<file path="config.mk">
export PLATFORM = asap7
export DESIGN_NAME = baud_tick_gen_flat
export DESIGN_NICKNAME = d
export VERILOG_FILES = /design/src/rtl/baud_tick_gen_if.sv /design/src/rtl/baud_tick_gen.sv /design/src/flat_wrapper.sv
export SDC_FILE = /design/constraint.sdc
export NUM_CORES = 1
export LEC_CHECK = 0
export BUFFER_PORTS_ARGS = -buffer_cell BUFx2_ASAP7_75t_R
export CAP_MARGIN = 20
export CORE_MARGIN = 1
export CORE_UTILIZATION = 40
export CORNER = BC
export CTS_CLUSTER_DIAMETER = 30
export DETAILED_ROUTE_END_ITERATION = 10
export SLEW_MARGIN = 0
export SYNTH_ARGS = -nofsm -noshare
export SYNTH_HDL_FRONTEND = slang
export SYNTH_SLANG_ARGS = --single-unit
export TNS_END_PERCENT = 50
</file>
<file path="constraint.sdc">
# times in ps, capacitances in fF
create_clock -name clk -period 270 [get_ports clk]
set_input_delay 13.5 -clock clk [delete_from_list [all_inputs] [get_ports clk]]
set_output_delay 13.5 -clock clk [all_outputs]
set_load 1 [all_outputs]
</file>
<file path="src/rtl/baud_tick_gen_if.sv">
// Bus bundle for baud_tick_gen: enable/restart control, runtime divisor and
// oversample configuration going in, and the three tick strobes coming out.
// The master side drives configuration; the slave side (the generator) drives ticks.
interface baud_tick_gen_if #(
    parameter int DIV_W  = 16,
    parameter int FRAC_W = 4,
    parameter int OSR_W  = 5
);
    logic              en;
    logic              restart;
    logic [DIV_W-1:0]  div_int;
    logic [FRAC_W-1:0] div_frac;
    logic [OSR_W-1:0]  osr;
    logic              s_tick;
    logic              mid_tick;
    logic              b_tick;

    modport master (
        output en, restart, div_int, div_frac, osr,
        input  s_tick, mid_tick, b_tick
    );

    modport slave (
        input  en, restart, div_int, div_frac, osr,
        output s_tick, mid_tick, b_tick
    );
endinterface

</file>
<file path="src/rtl/baud_tick_gen.sv">
// Baud tick generator for the UART bit engines.
// A prescaler divides clk into an oversample tick (s_tick); a sample counter
// groups s_ticks into bits and flags the mid-bit sample (mid_tick) and the last
// sample of the bit (b_tick). Divisor and oversample ratio are held in shadow
// registers that only reload at a bit boundary, on restart, or when counting
// resumes, so mid-bit input changes never stretch or shrink the current bit.
// Optional build macro BAUD_FRAC_EN adds a fractional-divisor accumulator that
// lengthens selected s_tick periods by one clock; without it the period is
// exactly div_int+1 clocks and div_frac is ignored.
module baud_tick_gen #(
    parameter int DIV_W  = 16,
    parameter int FRAC_W = 4,
    parameter int OSR_W  = 5
) (
    input  logic               clk,
    input  logic               reset_n,
    baud_tick_gen_if.slave     bus
);

    // ------------------------------------------------------------------
    // State
    // ------------------------------------------------------------------
    logic              r_en_d;        // en seen on the previous clock
    logic [DIV_W-1:0]  r_div_int_q;   // shadow integer divisor
    logic [OSR_W-1:0]  r_osr_q;       // shadow oversample ratio
    logic [DIV_W:0]    r_cnt;         // prescaler, one bit wider than div_int
    logic [OSR_W-1:0]  r_scnt;        // sample index within the current bit
    logic              r_s_tick;
    logic              r_mid_tick;
    logic              r_b_tick;

    // ------------------------------------------------------------------
    // Decode
    // ------------------------------------------------------------------
    logic              w_first_en;    // first counting cycle after en was low
    logic [DIV_W-1:0]  w_div_eff;     // divisor in force this cycle
    logic [OSR_W-1:0]  w_osr_eff;     // oversample ratio in force this cycle
    logic              w_ext;         // one-clock period extension from the fraction
    logic [DIV_W:0]    w_limit;       // terminal prescaler count
    logic              w_wrap;        // prescaler wraps -> s_tick next cycle
    logic              w_bit_end;     // wrap on the last sample of a bit
    logic              w_mid_hit;     // wrap on the middle sample of a bit
    logic              w_capture;     // reload shadow configuration

    assign w_first_en = bus.en & ~r_en_d;

    // On the first cycle of a counting run the shadow copy is not loaded yet,
    // so the live inputs are used directly; this keeps the first period exact.
    assign w_div_eff = w_first_en ? bus.div_int : r_div_int_q;
    assign w_osr_eff = w_first_en ? bus.osr     : r_osr_q;

    // Width-extended sum cannot overflow, so div_int at its maximum plus a
    // fractional extension still compares correctly.
    assign w_limit = {1'b0, w_div_eff} + {{DIV_W{1'b0}}, w_ext};

    // Greater-or-equal rather than equality: if a resumed run loads a smaller
    // divisor than the count already reached, the period ends at once instead
    // of running the wide counter all the way round.
    assign w_wrap    = bus.en & ~bus.restart & (r_cnt >= w_limit);
    assign w_bit_end = w_wrap & (r_scnt >= w_osr_eff);
    assign w_mid_hit = w_wrap & (r_scnt == (w_osr_eff >> 1));

    assign w_capture = bus.restart | w_first_en | w_bit_end;

`ifdef BAUD_FRAC_EN
    // ------------------------------------------------------------------
    // Fractional accumulator
    // ------------------------------------------------------------------
    logic [FRAC_W-1:0] r_div_frac_q;  // shadow fractional divisor
    logic [FRAC_W-1:0] r_acc;         // fractional phase, wraps mod 2^FRAC_W
    logic              r_ext;         // carry out: next period one clock longer
    logic [FRAC_W-1:0] w_frac_eff;
    logic [FRAC_W:0]   w_acc_sum;

    assign w_frac_eff = w_first_en ? bus.div_frac : r_div_frac_q;
    assign w_acc_sum  = {1'b0, r_acc} + {1'b0, w_frac_eff};
    assign w_ext      = r_ext;

    // Accumulate the fraction once per s_tick period; carry stretches the next period.
    always_ff @(posedge clk or negedge reset_n) begin
        if (!reset_n) begin
            r_acc <= '0;
            r_ext <= 1'b0;
        end else if (bus.restart) begin
            r_acc <= '0;
            r_ext <= 1'b0;
        end else if (w_wrap) begin
            {r_ext, r_acc} <= w_acc_sum;
        end
    end

    // Fractional shadow reloads on the same events as the integer shadow.
    always_ff @(posedge clk or negedge reset_n) begin
        if (!reset_n) begin
            r_div_frac_q <= '0;
        end else if (w_capture) begin
            r_div_frac_q <= bus.div_frac;
        end
    end
`else
    // Integer-only build: no period extension, div_frac has no effect.
    logic w_unused_div_frac;

    assign w_ext             = 1'b0;
    assign w_unused_div_frac = ^bus.div_frac;
`endif

    // ------------------------------------------------------------------
    // Sequential logic
    // ------------------------------------------------------------------

    // Remember en so a rising enable can be recognised as a fresh run.
    // NOTE: every register here is a small control/state flop, so all of them
    // take the async reset; state updates use non-blocking assignments so
    // each block reads the pre-edge value of every other register.
    always_ff @(posedge clk or negedge reset_n) begin
        if (!reset_n) begin
            r_en_d <= 1'b0;
        end else begin
            r_en_d <= bus.en;
        end
    end

    // Shadow configuration: reload only at safe points so a bit in progress
    // keeps the timing it started with.
    always_ff @(posedge clk or negedge reset_n) begin
        if (!reset_n) begin
            r_div_int_q <= '0;
            r_osr_q     <= '0;
        end else if (w_capture) begin
            r_div_int_q <= bus.div_int;
            r_osr_q     <= bus.osr;
        end
    end

    // Prescaler and sample counter; restart clears both regardless of en,
    // and a low en freezes them where they are.
    always_ff @(posedge clk or negedge reset_n) begin
        if (!reset_n) begin
            r_cnt  <= '0;
            r_scnt <= '0;
        end else if (bus.restart) begin
            r_cnt  <= '0;
            r_scnt <= '0;
        end else if (bus.en) begin
            if (w_wrap) begin
                r_cnt  <= '0;
                r_scnt <= w_bit_end ? '0 : r_scnt + OSR_W'(1);
            end else begin
                r_cnt  <= r_cnt + (DIV_W + 1)'(1);
            end
        end
    end

    // Registered strobes, all three aligned to the same cycle; the wrap terms
    // are already gated by en and restart, so the strobes drop when either acts.
    always_ff @(posedge clk or negedge reset_n) begin
        if (!reset_n) begin
            r_s_tick   <= 1'b0;
            r_mid_tick <= 1'b0;
            r_b_tick   <= 1'b0;
        end else begin
            r_s_tick   <= w_wrap;
            r_mid_tick <= w_mid_hit;
            r_b_tick   <= w_bit_end;
        end
    end

    assign bus.s_tick   = r_s_tick;
    assign bus.mid_tick = r_mid_tick;
    assign bus.b_tick   = r_b_tick;

endmodule

</file>
<file path="src/flat_wrapper.sv">
// flat-port wrapper written by rule: the top's interface ports become plain ports
module baud_tick_gen_flat 
#(
    parameter int DIV_W  = 16,
    parameter int FRAC_W = 4,
    parameter int OSR_W  = 5
)
  (clk, reset_n, bus_en, bus_restart, bus_div_int, bus_div_frac, bus_osr, bus_s_tick, bus_mid_tick, bus_b_tick);
  baud_tick_gen_if #(.DIV_W(DIV_W), .FRAC_W(FRAC_W), .OSR_W(OSR_W)) bus_i ();
  input  logic clk;
  input  logic reset_n;
  input wire logic [$bits(bus_i.en)-1:0] bus_en;
  input wire logic [$bits(bus_i.restart)-1:0] bus_restart;
  input wire logic [$bits(bus_i.div_int)-1:0] bus_div_int;
  input wire logic [$bits(bus_i.div_frac)-1:0] bus_div_frac;
  input wire logic [$bits(bus_i.osr)-1:0] bus_osr;
  output wire logic [$bits(bus_i.s_tick)-1:0] bus_s_tick;
  output wire logic [$bits(bus_i.mid_tick)-1:0] bus_mid_tick;
  output wire logic [$bits(bus_i.b_tick)-1:0] bus_b_tick;
  assign bus_i.en = bus_en;
  assign bus_i.restart = bus_restart;
  assign bus_i.div_int = bus_div_int;
  assign bus_i.div_frac = bus_div_frac;
  assign bus_i.osr = bus_osr;
  assign bus_s_tick = bus_i.s_tick;
  assign bus_mid_tick = bus_i.mid_tick;
  assign bus_b_tick = bus_i.b_tick;
  baud_tick_gen #(.DIV_W(DIV_W), .FRAC_W(FRAC_W), .OSR_W(OSR_W)) u_core (.clk(clk), .reset_n(reset_n), .bus(bus_i));
endmodule
</file>
==> results of run 1 <==
flip-flops by register name (all words and copies together) (netlist names):
register	count
u_core.r_cnt	17
u_core.r_div_int_q	16
u_core.r_osr_q	5
u_core.r_scnt	5
u_core.bus.b_tick	1
u_core.bus.mid_tick	1
u_core.bus.s_tick	1
u_core.r_en_d	1
cell families after synthesis:
logic type | count (synthesis)
XOR/XNOR | 11
buffers and inverters | 57
AO/OA/AOI/OAI | 111
other | 1
AND/OR/NAND/NOR | 103
adder cells (fa/ha/maj) | 4
flip-flops | 47
area by class of cell:
cell class              count  share of cell area (%)
multi-input cells         229                    40.4
flip-flops and latches     47                    29.6
repair buffers            131                    18.8
well taps                  78                    3.78
tie cells                  47                    3.42
inverters                  35                    2.54
clock buffers               7                    1.28
clock inverters             1                   0.121
per-stage QoR:
stage / power (mW) / util (%) / area, um^2 / hold WS [ps] / cells
global placement: 0.348 / 49.3 / 54.9 / 27.5 / 514
finish: 0.525 / 54.0 / 60.2 / 3.98 / 575
global route: 0.541 / 54.0 / 60.2 / 2.04 / 575
CTS: 0.527 / 54.0 / 60.1 / 2.26 / 575
detailed placement: 0.349 / 49.3 / 54.9 / 27.7 / 514
floorplan: 0.307 / - / 47.5 / -3.40 / 380
Yosys cell counts, types with 3 or more instances:
cell / n
AND2x2: 12
AND3x1: 39
AO21x1: 39
AO22x1: 4
AOI21x1: 8
BUFx2: 15
BUFx3: 3
DFFASRHQNx1: 47
INVx1: 35
MAJx2: 4
NAND2x1: 10
NOR2x1: 3
OA211x2: 25
OA21x2: 13
OAI21x1: 9
OR2x2: 8
OR3x1: 13
OR4x1: 9
XNOR2x2: 7
XOR2x2: 4
path summary, 6_finish.rpt:
check	startpoint	end	cells after the start
worst max-delay path	u_core.r_en_d	u_core.r_div_int_q[8]	12
worst min-delay path	bus_div_int[10]	u_core.r_div_int_q[10]	4
worst max register to register	u_core.r_en_d	u_core.r_div_int_q[8]	12
max in group asynchronous	reset_n	u_core.r_cnt[7]	2
min in group asynchronous	reset_n	u_core.r_osr_q[4]	2
worst min register to register	u_core.r_cnt[2]	u_core.r_cnt[2]	2
critical path, stage by stage (launching register included):
cell and delay [ps]:
DFFASRHQNx1 51, BUFx6f 19, AND3x1 18, AO21x1 14, BUFx3 15, OAI21x1 6
OR4x1 31, BUFx3 16, OA221x2 24, OA211x2 30, BUFx6f 19, OA211x2 27
AO21x1 16
routing by layer:
metal	global-route usage, %	part of all wire, %	up-vias
M1	-	-	1468
M7	0	0	-
M6	0	0	0
M2	17.9	38	2072
M4	1.62	8.6	22
M3	16.4	51	228
M5	1.85	2.3	0
what timing repair did:
| item | CTS | global route |
|---|---|---|
| setup buffers | 4 | 0 |
| gates resized for setup | 13 | 3 |
| cloned | 3 | 0 |
| setup endpoints to repair | 44 | 45 |
| hold buffers | 46 | 0 |
| pin swaps | 23 | 6 |
| endpoints found under the hold margin | 30 | 0 |
where the power goes:
| group | internal, mW | switching (mW) |
|---|---|---|
| Combinational | 0.0925 | 0.0784 |
| Clock | 0.0694 | 0.0894 |
| Sequential | 0.188 | 0.00676 |
==> results.sh, run 1 <==
export IMPL_status="finished with violations"
export IMPL_violations="negative setup slack"
export IMPL_n_antenna_cell=0
export IMPL_fin_crit_sh_pct=108
export IMPL_cts_root_buf="BUFx2"
export IMPL_clk_pin_slew_worst_paths_ps=32
export IMPL_critPathArrivalTime_ps=331
export IMPL_layout_cells_most_common="BUFx2"
export IMPL_grt_max_degree=48
export IMPL_cts_tree="done"
export IMPL_synthToLayoutAreaGrowth_pct=32.5
export IMPL_nets=525
export IMPL_yosysWarnings=1
export IMPL_synth_xor_xnor_area_share_pct=3.88
export IMPL_synth_comb_area_leader="compound AO/OA/AOI/OAI gates"
export IMPL_synthSimpleGateAreaFrac_pct=20.8
export IMPL_setup_viol=45
export IMPL_fin_ws_ps=-21.4
export IMPL_cts_buffers=5
export IMPL_netlist_area_um2=45.4
export IMPL_drt_total_wl_um=999
export IMPL_ys_top_cells_by_area="DFFASRHQNx1 (39%), AND3x1 (7.5%), AO21x1 (7.5%)"
export IMPL_dr_wl_m4_um=86
export IMPL_ant_nets=0
export IMPL_synth_compound_area_share_pct=27.0
export IMPL_irDropWorstVdd_v=0.00340
export IMPL_synth_seq_cells=47
export IMPL_io_pins=32
export IMPL_htreeDepth=2
export IMPL_wl_per_cell_um=1.74
export IMPL_yosysTopAreaCell="DFFASRHQNx1"
export IMPL_crit_required_ps=310
export IMPL_end_kind="flop"
export IMPL_grt_pass1_wl_um=1660
export IMPL_wl_m3_um=514
export IMPL_seqCellArea_um2=17.8
export IMPL_clock_sink_count=47
export IMPL_port_buffers=27
export IMPL_rrSetupSlack_ps=-21
export IMPL_drive_above_1_share_pct=45.3
export IMPL_gr_usage_all_layers_pct=7.77
export IMPL_drv_slew=0
export IMPL_num_vias=3790
export IMPL_rows=39
export IMPL_rsz0062_at_grt="true"
export IMPL_die_x_um=12.7
export IMPL_grt_pass1_vias=3596
export IMPL_slew_headroom_pct=48.2
export IMPL_pre_cts_ws_ps=-14.4
export IMPL_n_fill_cell=640
export IMPL_synth_fa_ha_area_share_pct=1.16
export IMPL_grt_overflow=0
export IMPL_place_hpwl_um=692
export IMPL_worst_setup_path_type="reg -> reg"
export IMPL_wl_m2_um=375
export IMPL_finClkSkew_ps=5.27
export IMPL_drtIter0Drc=77
export IMPL_ys_types=39
export IMPL_ctsLongestPathBuffers=2
export IMPL_synthCells=334
export IMPL_yosysSeqAreaShare_pct=39.2
export IMPL_fin_tns_setup_ps=-558
export IMPL_die_y_um=12.7
export IMPL_cp_start_kind="flop"
export IMPL_min_path_type="in -> reg"
export IMPL_drt_vias_per_instance=6.59
export IMPL_start_util_pct=40.8
export IMPL_yosysTopAreaCellShare_pct=39.2
export IMPL_fmax_mhz=3430
export IMPL_tightest_slew_ps=166
export IMPL_min_period_ps=291
export IMPL_placeableCoreArea_um2=111
export IMPL_final_cell_mix="BUFx2 (78), DFFASRHQNx1 (47), TIEHIx1 (47)"
export IMPL_design_die_area_um2=160
export IMPL_syn_area_per_cell_um2=0.136
export IMPL_drc=0
export IMPL_power_leakage_nw=33.6
export IMPL_path_max_fanout=13
export IMPL_p_per_area_nw_per_um2=8720
export IMPL_hold_viol_final=0
export IMPL_synth_ff_type="DFFASRHQNx1"
export IMPL_drv_cap=0
export IMPL_insertion_delay_ps=44
export IMPL_gp_congestion=0.539
export IMPL_multi_input_area_um2=24.3
export IMPL_ys_async_sr_fraction_pct=100
export IMPL_first_pass_iters=3
Power figures use the tool's default switching activity.
==> run 2: changes to the inputs <==
--- a/config.mk
+++ b/config.mk
@@ -7,11 +7,12 @@
 export LEC_CHECK = 0
 export BUFFER_PORTS_ARGS = -buffer_cell BUFx2_ASAP7_75t_R
 export CAP_MARGIN = 20
-export CORE_MARGIN = 1
+export CORE_MARGIN = 1.5
 export CORE_UTILIZATION = 40
 export CORNER = BC
 export CTS_CLUSTER_DIAMETER = 30
 export DETAILED_ROUTE_END_ITERATION = 10
+export SKIP_LAST_GASP = 1
 export SLEW_MARGIN = 0
 export SYNTH_ARGS = -nofsm -noshare
 export SYNTH_HDL_FRONTEND = slang
==> run 2 against run 1 <==
Wire length rose by 5.4%. Highest routed layer unchanged. The run ends with negative hold slack, negative setup slack unresolved. First-iteration DRC count rose by 36%. Cell count fell by 1.2%.
==> results.sh, run 2 (synthesis results as in run 1) <==
export IMPL_status="finished with violations"
export IMPL_violations="negative hold slack, negative setup slack"
export IMPL_drv_cap=0
export IMPL_placeableCoreArea_um2=112
export IMPL_r2r_end="u_core.r_div_int_q[7]"
export IMPL_tightest_slew_ps=168
export IMPL_gr_usage_all_layers_pct=6.98
export IMPL_drt_vias_per_instance=6.61
export IMPL_port_buffers=27
export IMPL_reg_top3="u_core.r_cnt: 17 flops, u_core.r_div_int_q: 16 flops"
export IMPL_p_per_area_nw_per_um2=8960
export IMPL_startpoint="u_core.r_en_d"
export IMPL_drv_slew=0
export IMPL_min_period_ps=286
export IMPL_fin_cells=568
export IMPL_clock_sink_count=47
export IMPL_clk_pin_slew_worst_paths_ps=20
export IMPL_hold_viol_final=3
export IMPL_fin_crit_sh_pct=106
export IMPL_placed_cells=506
export IMPL_finClkSkew_ps=4.52
export IMPL_die_x_um=13.7
export IMPL_largest_reg_flops=17
export IMPL_regMostFlops="u_core.r_cnt"
export IMPL_m4_usage_pct=1.60
export IMPL_grt_pass1_vias=3476
export IMPL_grt_use_m2_pct=16.0
export IMPL_fmax_mhz=3500
export IMPL_grt_pass1_wl_um=1660
export IMPL_die_y_um=13.7
export IMPL_design_area_um2=59.5
export IMPL_n_fill_cell=612
export IMPL_io_pins=32
export IMPL_place_area_um2=54.0
export IMPL_fin_util_pct=53.2
export IMPL_cts_root_buf="BUFx4"
export IMPL_ant_nets=0
export IMPL_first_pass_iters=4
export IMPL_rsz0062_at_grt="true"
export IMPL_path_max_fanout=8
export IMPL_wl_per_cell_um=1.85
export IMPL_crit_end="u_core.r_div_int_q[7]"
export IMPL_insertion_delay_ps=45
export IMPL_grt_overflow=0
export IMPL_crit_required_ps=311
export IMPL_cp_start_kind="flop"
export IMPL_design_die_area_um2=187
export IMPL_drive_above_1_share_pct=43.7
export IMPL_drc=0
export IMPL_power_leakage_nw=32.6
export IMPL_grt_use_m3_pct=14.4
export IMPL_slew_headroom_pct=47.6
export IMPL_num_vias=3753
export IMPL_place_hpwl_um=733
export IMPL_end_kind="flop"
export IMPL_final_cell_mix="BUFx2 (73), DFFASRHQNx1 (47), TIEHIx1 (47)"
export IMPL_htreeDepth=2
export IMPL_setup_viol=43
export IMPL_drt_total_wl_um=1050
export IMPL_critPathArrivalTime_ps=326
export IMPL_r2r_cells=12
export IMPL_gr_max_usage_layer="M2"
export IMPL_r2r_start="u_core.r_en_d"
export IMPL_ctsLongestPathBuffers=2
export IMPL_cts_tree="done"
export IMPL_layout_cells_most_common="BUFx2"
export IMPL_rows=39
export IMPL_fin_tns_setup_ps=-499
export IMPL_gp_congestion=0.556
export IMPL_fin_ws_ps=-15.6
export IMPL_pre_cts_ws_ps=-16.5
export IMPL_min_path_type="in -> async"
export IMPL_grt_max_degree=48
export IMPL_synthToLayoutAreaGrowth_pct=31.1
export IMPL_nets=518
export IMPL_cts_buffers=5
export IMPL_rrSetupSlack_ps=-16
export IMPL_worst_setup_path_type="reg -> reg"
export IMPL_n_antenna_cell=0
export IMPL_whs_ps=-6.86
export IMPL_irDropWorstVdd_v=0.00337
export IMPL_start_util_pct=40.6
export IMPL_drtIter0Drc=105
## run 2: metrics by stage
stage	hold WS [ps]	power (mW)
5_1_grt	2.43	0.550
2_1_floorplan	-3.40	0.307
3_5_place_dp	30.0	0.347
4_1_cts	1.01	0.531
3_3_place_gp	29.6	0.346
6_report	-6.86	0.534
## run 2: worst max-delay path, stage by stage, from the launching register on
cell and delay, ps:
DFFASRHQNx1 45, BUFx3 17, BUFx6f 15, BUFx6f 13, AOI21x1 7, OA21x2 18, AO221x1 24, OA21x2 19
OA221x2 24, OA211x2 33, BUFx6f 19, OA211x2 26, AO21x1 16
## run 2: worst min path at each step
stage,startpoint,endpoint,cells after the start
after floorplan,reset_n,u_core.bus.b_tick,0
after global placement,bus_div_int[10],u_core.r_div_int_q[10],2
after detailed placement,bus_div_int[10],u_core.r_div_int_q[10],2
after CTS,reset_n,u_core.r_cnt[14],1
after global routing,reset_n,u_core.r_cnt[15],1
final,reset_n,u_core.r_cnt[15],1
## run 2: final cells by class
class                   instances  area (um^2)  area share (%)
multi-input cells             229         24.3            40.8
flip-flops and latches         47         17.8            29.9
repair buffers                124         10.6            17.8
well taps                      78         2.27            3.82
tie cells                      47         2.06            3.45
inverters                      35         1.53            2.57
clock buffers                   8        0.933            1.57
## run 2: layer usage
| layer | vias to the layer above | wire, um |
|---|---|---|
| M7 | - | 0 |
| M6 | 0 | 0 |
| M5 | 0 | 33 |
| M4 | 23 | 69 |
| M3 | 183 | 535 |
| M2 | 2093 | 415 |
| M1 | 1454 | - |
## run 2: what timing repair did
item | in CTS | in global routing
hold buffers | 44 | 0
endpoints found under the hold margin | 22 | 0
endpoints found under the setup margin | 44 | 44
setup buffers | 6 | 1
cloned | 1 | 2
pin swaps | 6 | 9
resized for setup | 3 | 9
## run 2: where the power goes
group	switching (mW)	internal (mW)	total, mW	leakage [nW]
logic	0.0790	0.0908	0.170	26.9
registers	0.00670	0.188	0.195	5.06
clock network	0.0861	0.0825	0.169	0.728
total	0.172	0.362	0.534	32.6
==> run 3: changes to the inputs <==
--- a/config.mk
+++ b/config.mk
@@ -8,10 +8,11 @@
 export BUFFER_PORTS_ARGS = -buffer_cell BUFx2_ASAP7_75t_R
 export CAP_MARGIN = 20
 export CORE_MARGIN = 1.5
-export CORE_UTILIZATION = 40
+export CORE_UTILIZATION = 54
 export CORNER = BC
 export CTS_CLUSTER_DIAMETER = 30
 export DETAILED_ROUTE_END_ITERATION = 10
+export PLACE_DENSITY = 0.78
 export SKIP_LAST_GASP = 1
 export SLEW_MARGIN = 0
 export SYNTH_ARGS = -nofsm -noshare
==> run 3 against run 2 <==
The run ends with negative setup slack unresolved. Global-route usage grew 1.3 points. Via count is 3.2% higher. Die area down 21%. Core utilization grew 20 points. Flip-flop and latch count is the same. Critical path depth fell by 1. Combinational power barely moved. Fmax shrank 0.46%. Largest power group unchanged.
==> results.sh, run 3 (synthesis results as in run 1) <==
export IMPL_crit_required_ps=308
export IMPL_pre_cts_ws_ps=-15.4
export IMPL_cts_buffers=5
export IMPL_ant_nets=0
export IMPL_placed_cells=500
export IMPL_drv_cap=0
export IMPL_worst_setup_path_type="reg -> reg"
export IMPL_die_x_um=12.2
export IMPL_fin_util_pct=73.1
export IMPL_rrSetupSlack_ps=-17
export IMPL_p_per_area_nw_per_um2=8530
export IMPL_finClkSkew_ps=5.14
export IMPL_end_kind="flop"
export IMPL_rows=33
export IMPL_largest_reg_flops=17
export IMPL_cp_cell_sequence="BUFx6f > NAND2x2 > BUFx6f > AO21x2 > AO221x1 > OA21x2 > OA221x2 > OA211x2 > BUFx6f > OA211x2 > AO21x1"
export IMPL_gr_usage_all_layers_pct=8.25
export IMPL_r2r_start="u_core.r_en_d"
export IMPL_grt_pass1_wl_um=1630
export IMPL_clk_pin_slew_worst_paths_ps=31
export IMPL_clock_sink_count=47
export IMPL_min_path_type="in -> reg"
export IMPL_status="finished with violations"
export IMPL_hold_depth=3
export IMPL_power_uw=507
export IMPL_first_pass_iters=4
export IMPL_slew_headroom_pct=50.9
export IMPL_holdPathEnd="u_core.r_scnt[1]"
export IMPL_power_leakage_nw=33.1
export IMPL_drtIter0Drc=100
export IMPL_crit_top_cell="BUFx6f"
export IMPL_drv_slew=0
export IMPL_slowest_delay_ps=46
export IMPL_final_cell_mix="BUFx2 (79), DFFASRHQNx1 (47), TIEHIx1 (47)"
export IMPL_setup_viol=44
export IMPL_cts_tree="done"
export IMPL_num_vias=3872
export IMPL_port_buffers=27
export IMPL_r2r_cells=11
export IMPL_fmax_mhz=3490
export IMPL_reg_top3="u_core.r_cnt: 17 flops, u_core.r_div_int_q: 16 flops"
export IMPL_synthToLayoutAreaGrowth_pct=30.7
export IMPL_cpMaxStageDelayCell="DFFASRHQNx1"
export IMPL_nets=520
export IMPL_n_antenna_cell=0
export IMPL_fin_ws_ps=-16.9
export IMPL_design_die_area_um2=148
export IMPL_min_period_ps=287
export IMPL_place_hpwl_um=688
export IMPL_io_pins=32
export IMPL_path_max_fanout=14
export IMPL_insertion_delay_ps=42
export IMPL_irDropWorstVdd_v=0.00288
export IMPL_rsz0062_at_grt="true"
export IMPL_violations="negative setup slack"
export IMPL_critPathArrivalTime_ps=325
export IMPL_min_from="bus_restart"
export IMPL_ctsLongestPathBuffers=2
export IMPL_drc=0
export IMPL_cp_buffers_inverters=3
export IMPL_grt_max_degree=48
export IMPL_critical_path_top_delay_family="compound AO/OA/AOI/OAI gates"
export IMPL_hold_viol_final=0
export IMPL_r2r_end="u_core.r_div_int_q[5]"
export IMPL_tightest_slew_ps=157
export IMPL_cts_root_buf="BUFx2"
export IMPL_htreeDepth=2
export IMPL_fin_cells=558
export IMPL_layout_cells_most_common="BUFx2"
export IMPL_wl_per_cell_um=1.80
export IMPL_regMostFlops="u_core.r_cnt"
export IMPL_drive_above_1_share_pct=44.1
export IMPL_crit_cells=11
export IMPL_start_util_pct=55.9
export IMPL_fin_tns_setup_ps=-528
export IMPL_placeableCoreArea_um2=81.3
export IMPL_drt_total_wl_um=1010
export IMPL_grt_pass1_vias=3560
export IMPL_drt_vias_per_instance=6.94
export IMPL_fin_crit_sh_pct=106
export IMPL_die_y_um=12.2
export IMPL_grt_overflow=0
export IMPL_cp_start_kind="flop"
export IMPL_gp_congestion=0.533
-- run 3: through the flow --
step                instance area (um^2)  hold slack, ps
floorplan                           47.5           -3.40
global placement                    54.3            23.0
detailed placement                  54.3            22.9
CTS                                 59.3           0.978
global route                        59.4            1.32
finish                              59.4            2.83
-- run 3: power by group --
part           internal (mW)  switching [mW]
registers              0.188         0.00665
clock network         0.0597          0.0821
logic                 0.0908          0.0794
-- run 3: metal layers --
metal  global-route usage [%]  vias up  routed length [um]
M5                       2.05        0                  29
M2                       18.6     2116                 348
M4                       1.60       29                 108
M6                          0        0                   0
M3                       17.7      269                 522
M7                          0        -                   0
M1                          -     1458                   -
-- run 3: worst reg2reg max path, stage delays in order, from the launching register on --
cell,delay [ps]
DFFASRHQNx1,46
BUFx6f,18
NAND2x2,13
BUFx6f,19
AO21x2,23
AO221x1,26
OA21x2,19
OA221x2,26
OA211x2,29
BUFx6f,19
OA211x2,30
AO21x1,17
-- run 3: timing repair --
action | CTS | global route
gates resized for setup | 13 | 1
hold buffers | 44 | 1
setup endpoints to repair | 44 | 44
setup buffers | 2 | 0
cloned | 3 | 0
pin swaps | 7 | 2
hold endpoints to repair | 22 | 1
-- run 3: layout make-up --
type	instances	area, um^2
tie	47	2.06
inverter	35	1.53
multi-input combinational	229	24.3
timing repair buffer	126	11.1
clock buffer	8	0.744
fill	409	21.9
tap	66	1.92
sequential	47	17.8
-- run 3: worst max-delay path by stage --
stage	start	to	slack (ps)
CTS	u_core.r_en_d	u_core.r_div_int_q[5]	-12
finish	u_core.r_en_d	u_core.r_div_int_q[5]	-17
global route	u_core.r_en_d	u_core.r_div_int_q[6]	-22
detailed placement	u_core.r_en_d	u_core.r_cnt[11]	-15
global placement	u_core.r_en_d	u_core.r_div_int_q[12]	-11
floorplan	u_core.r_cnt[0]	u_core.r_cnt[15]	-17
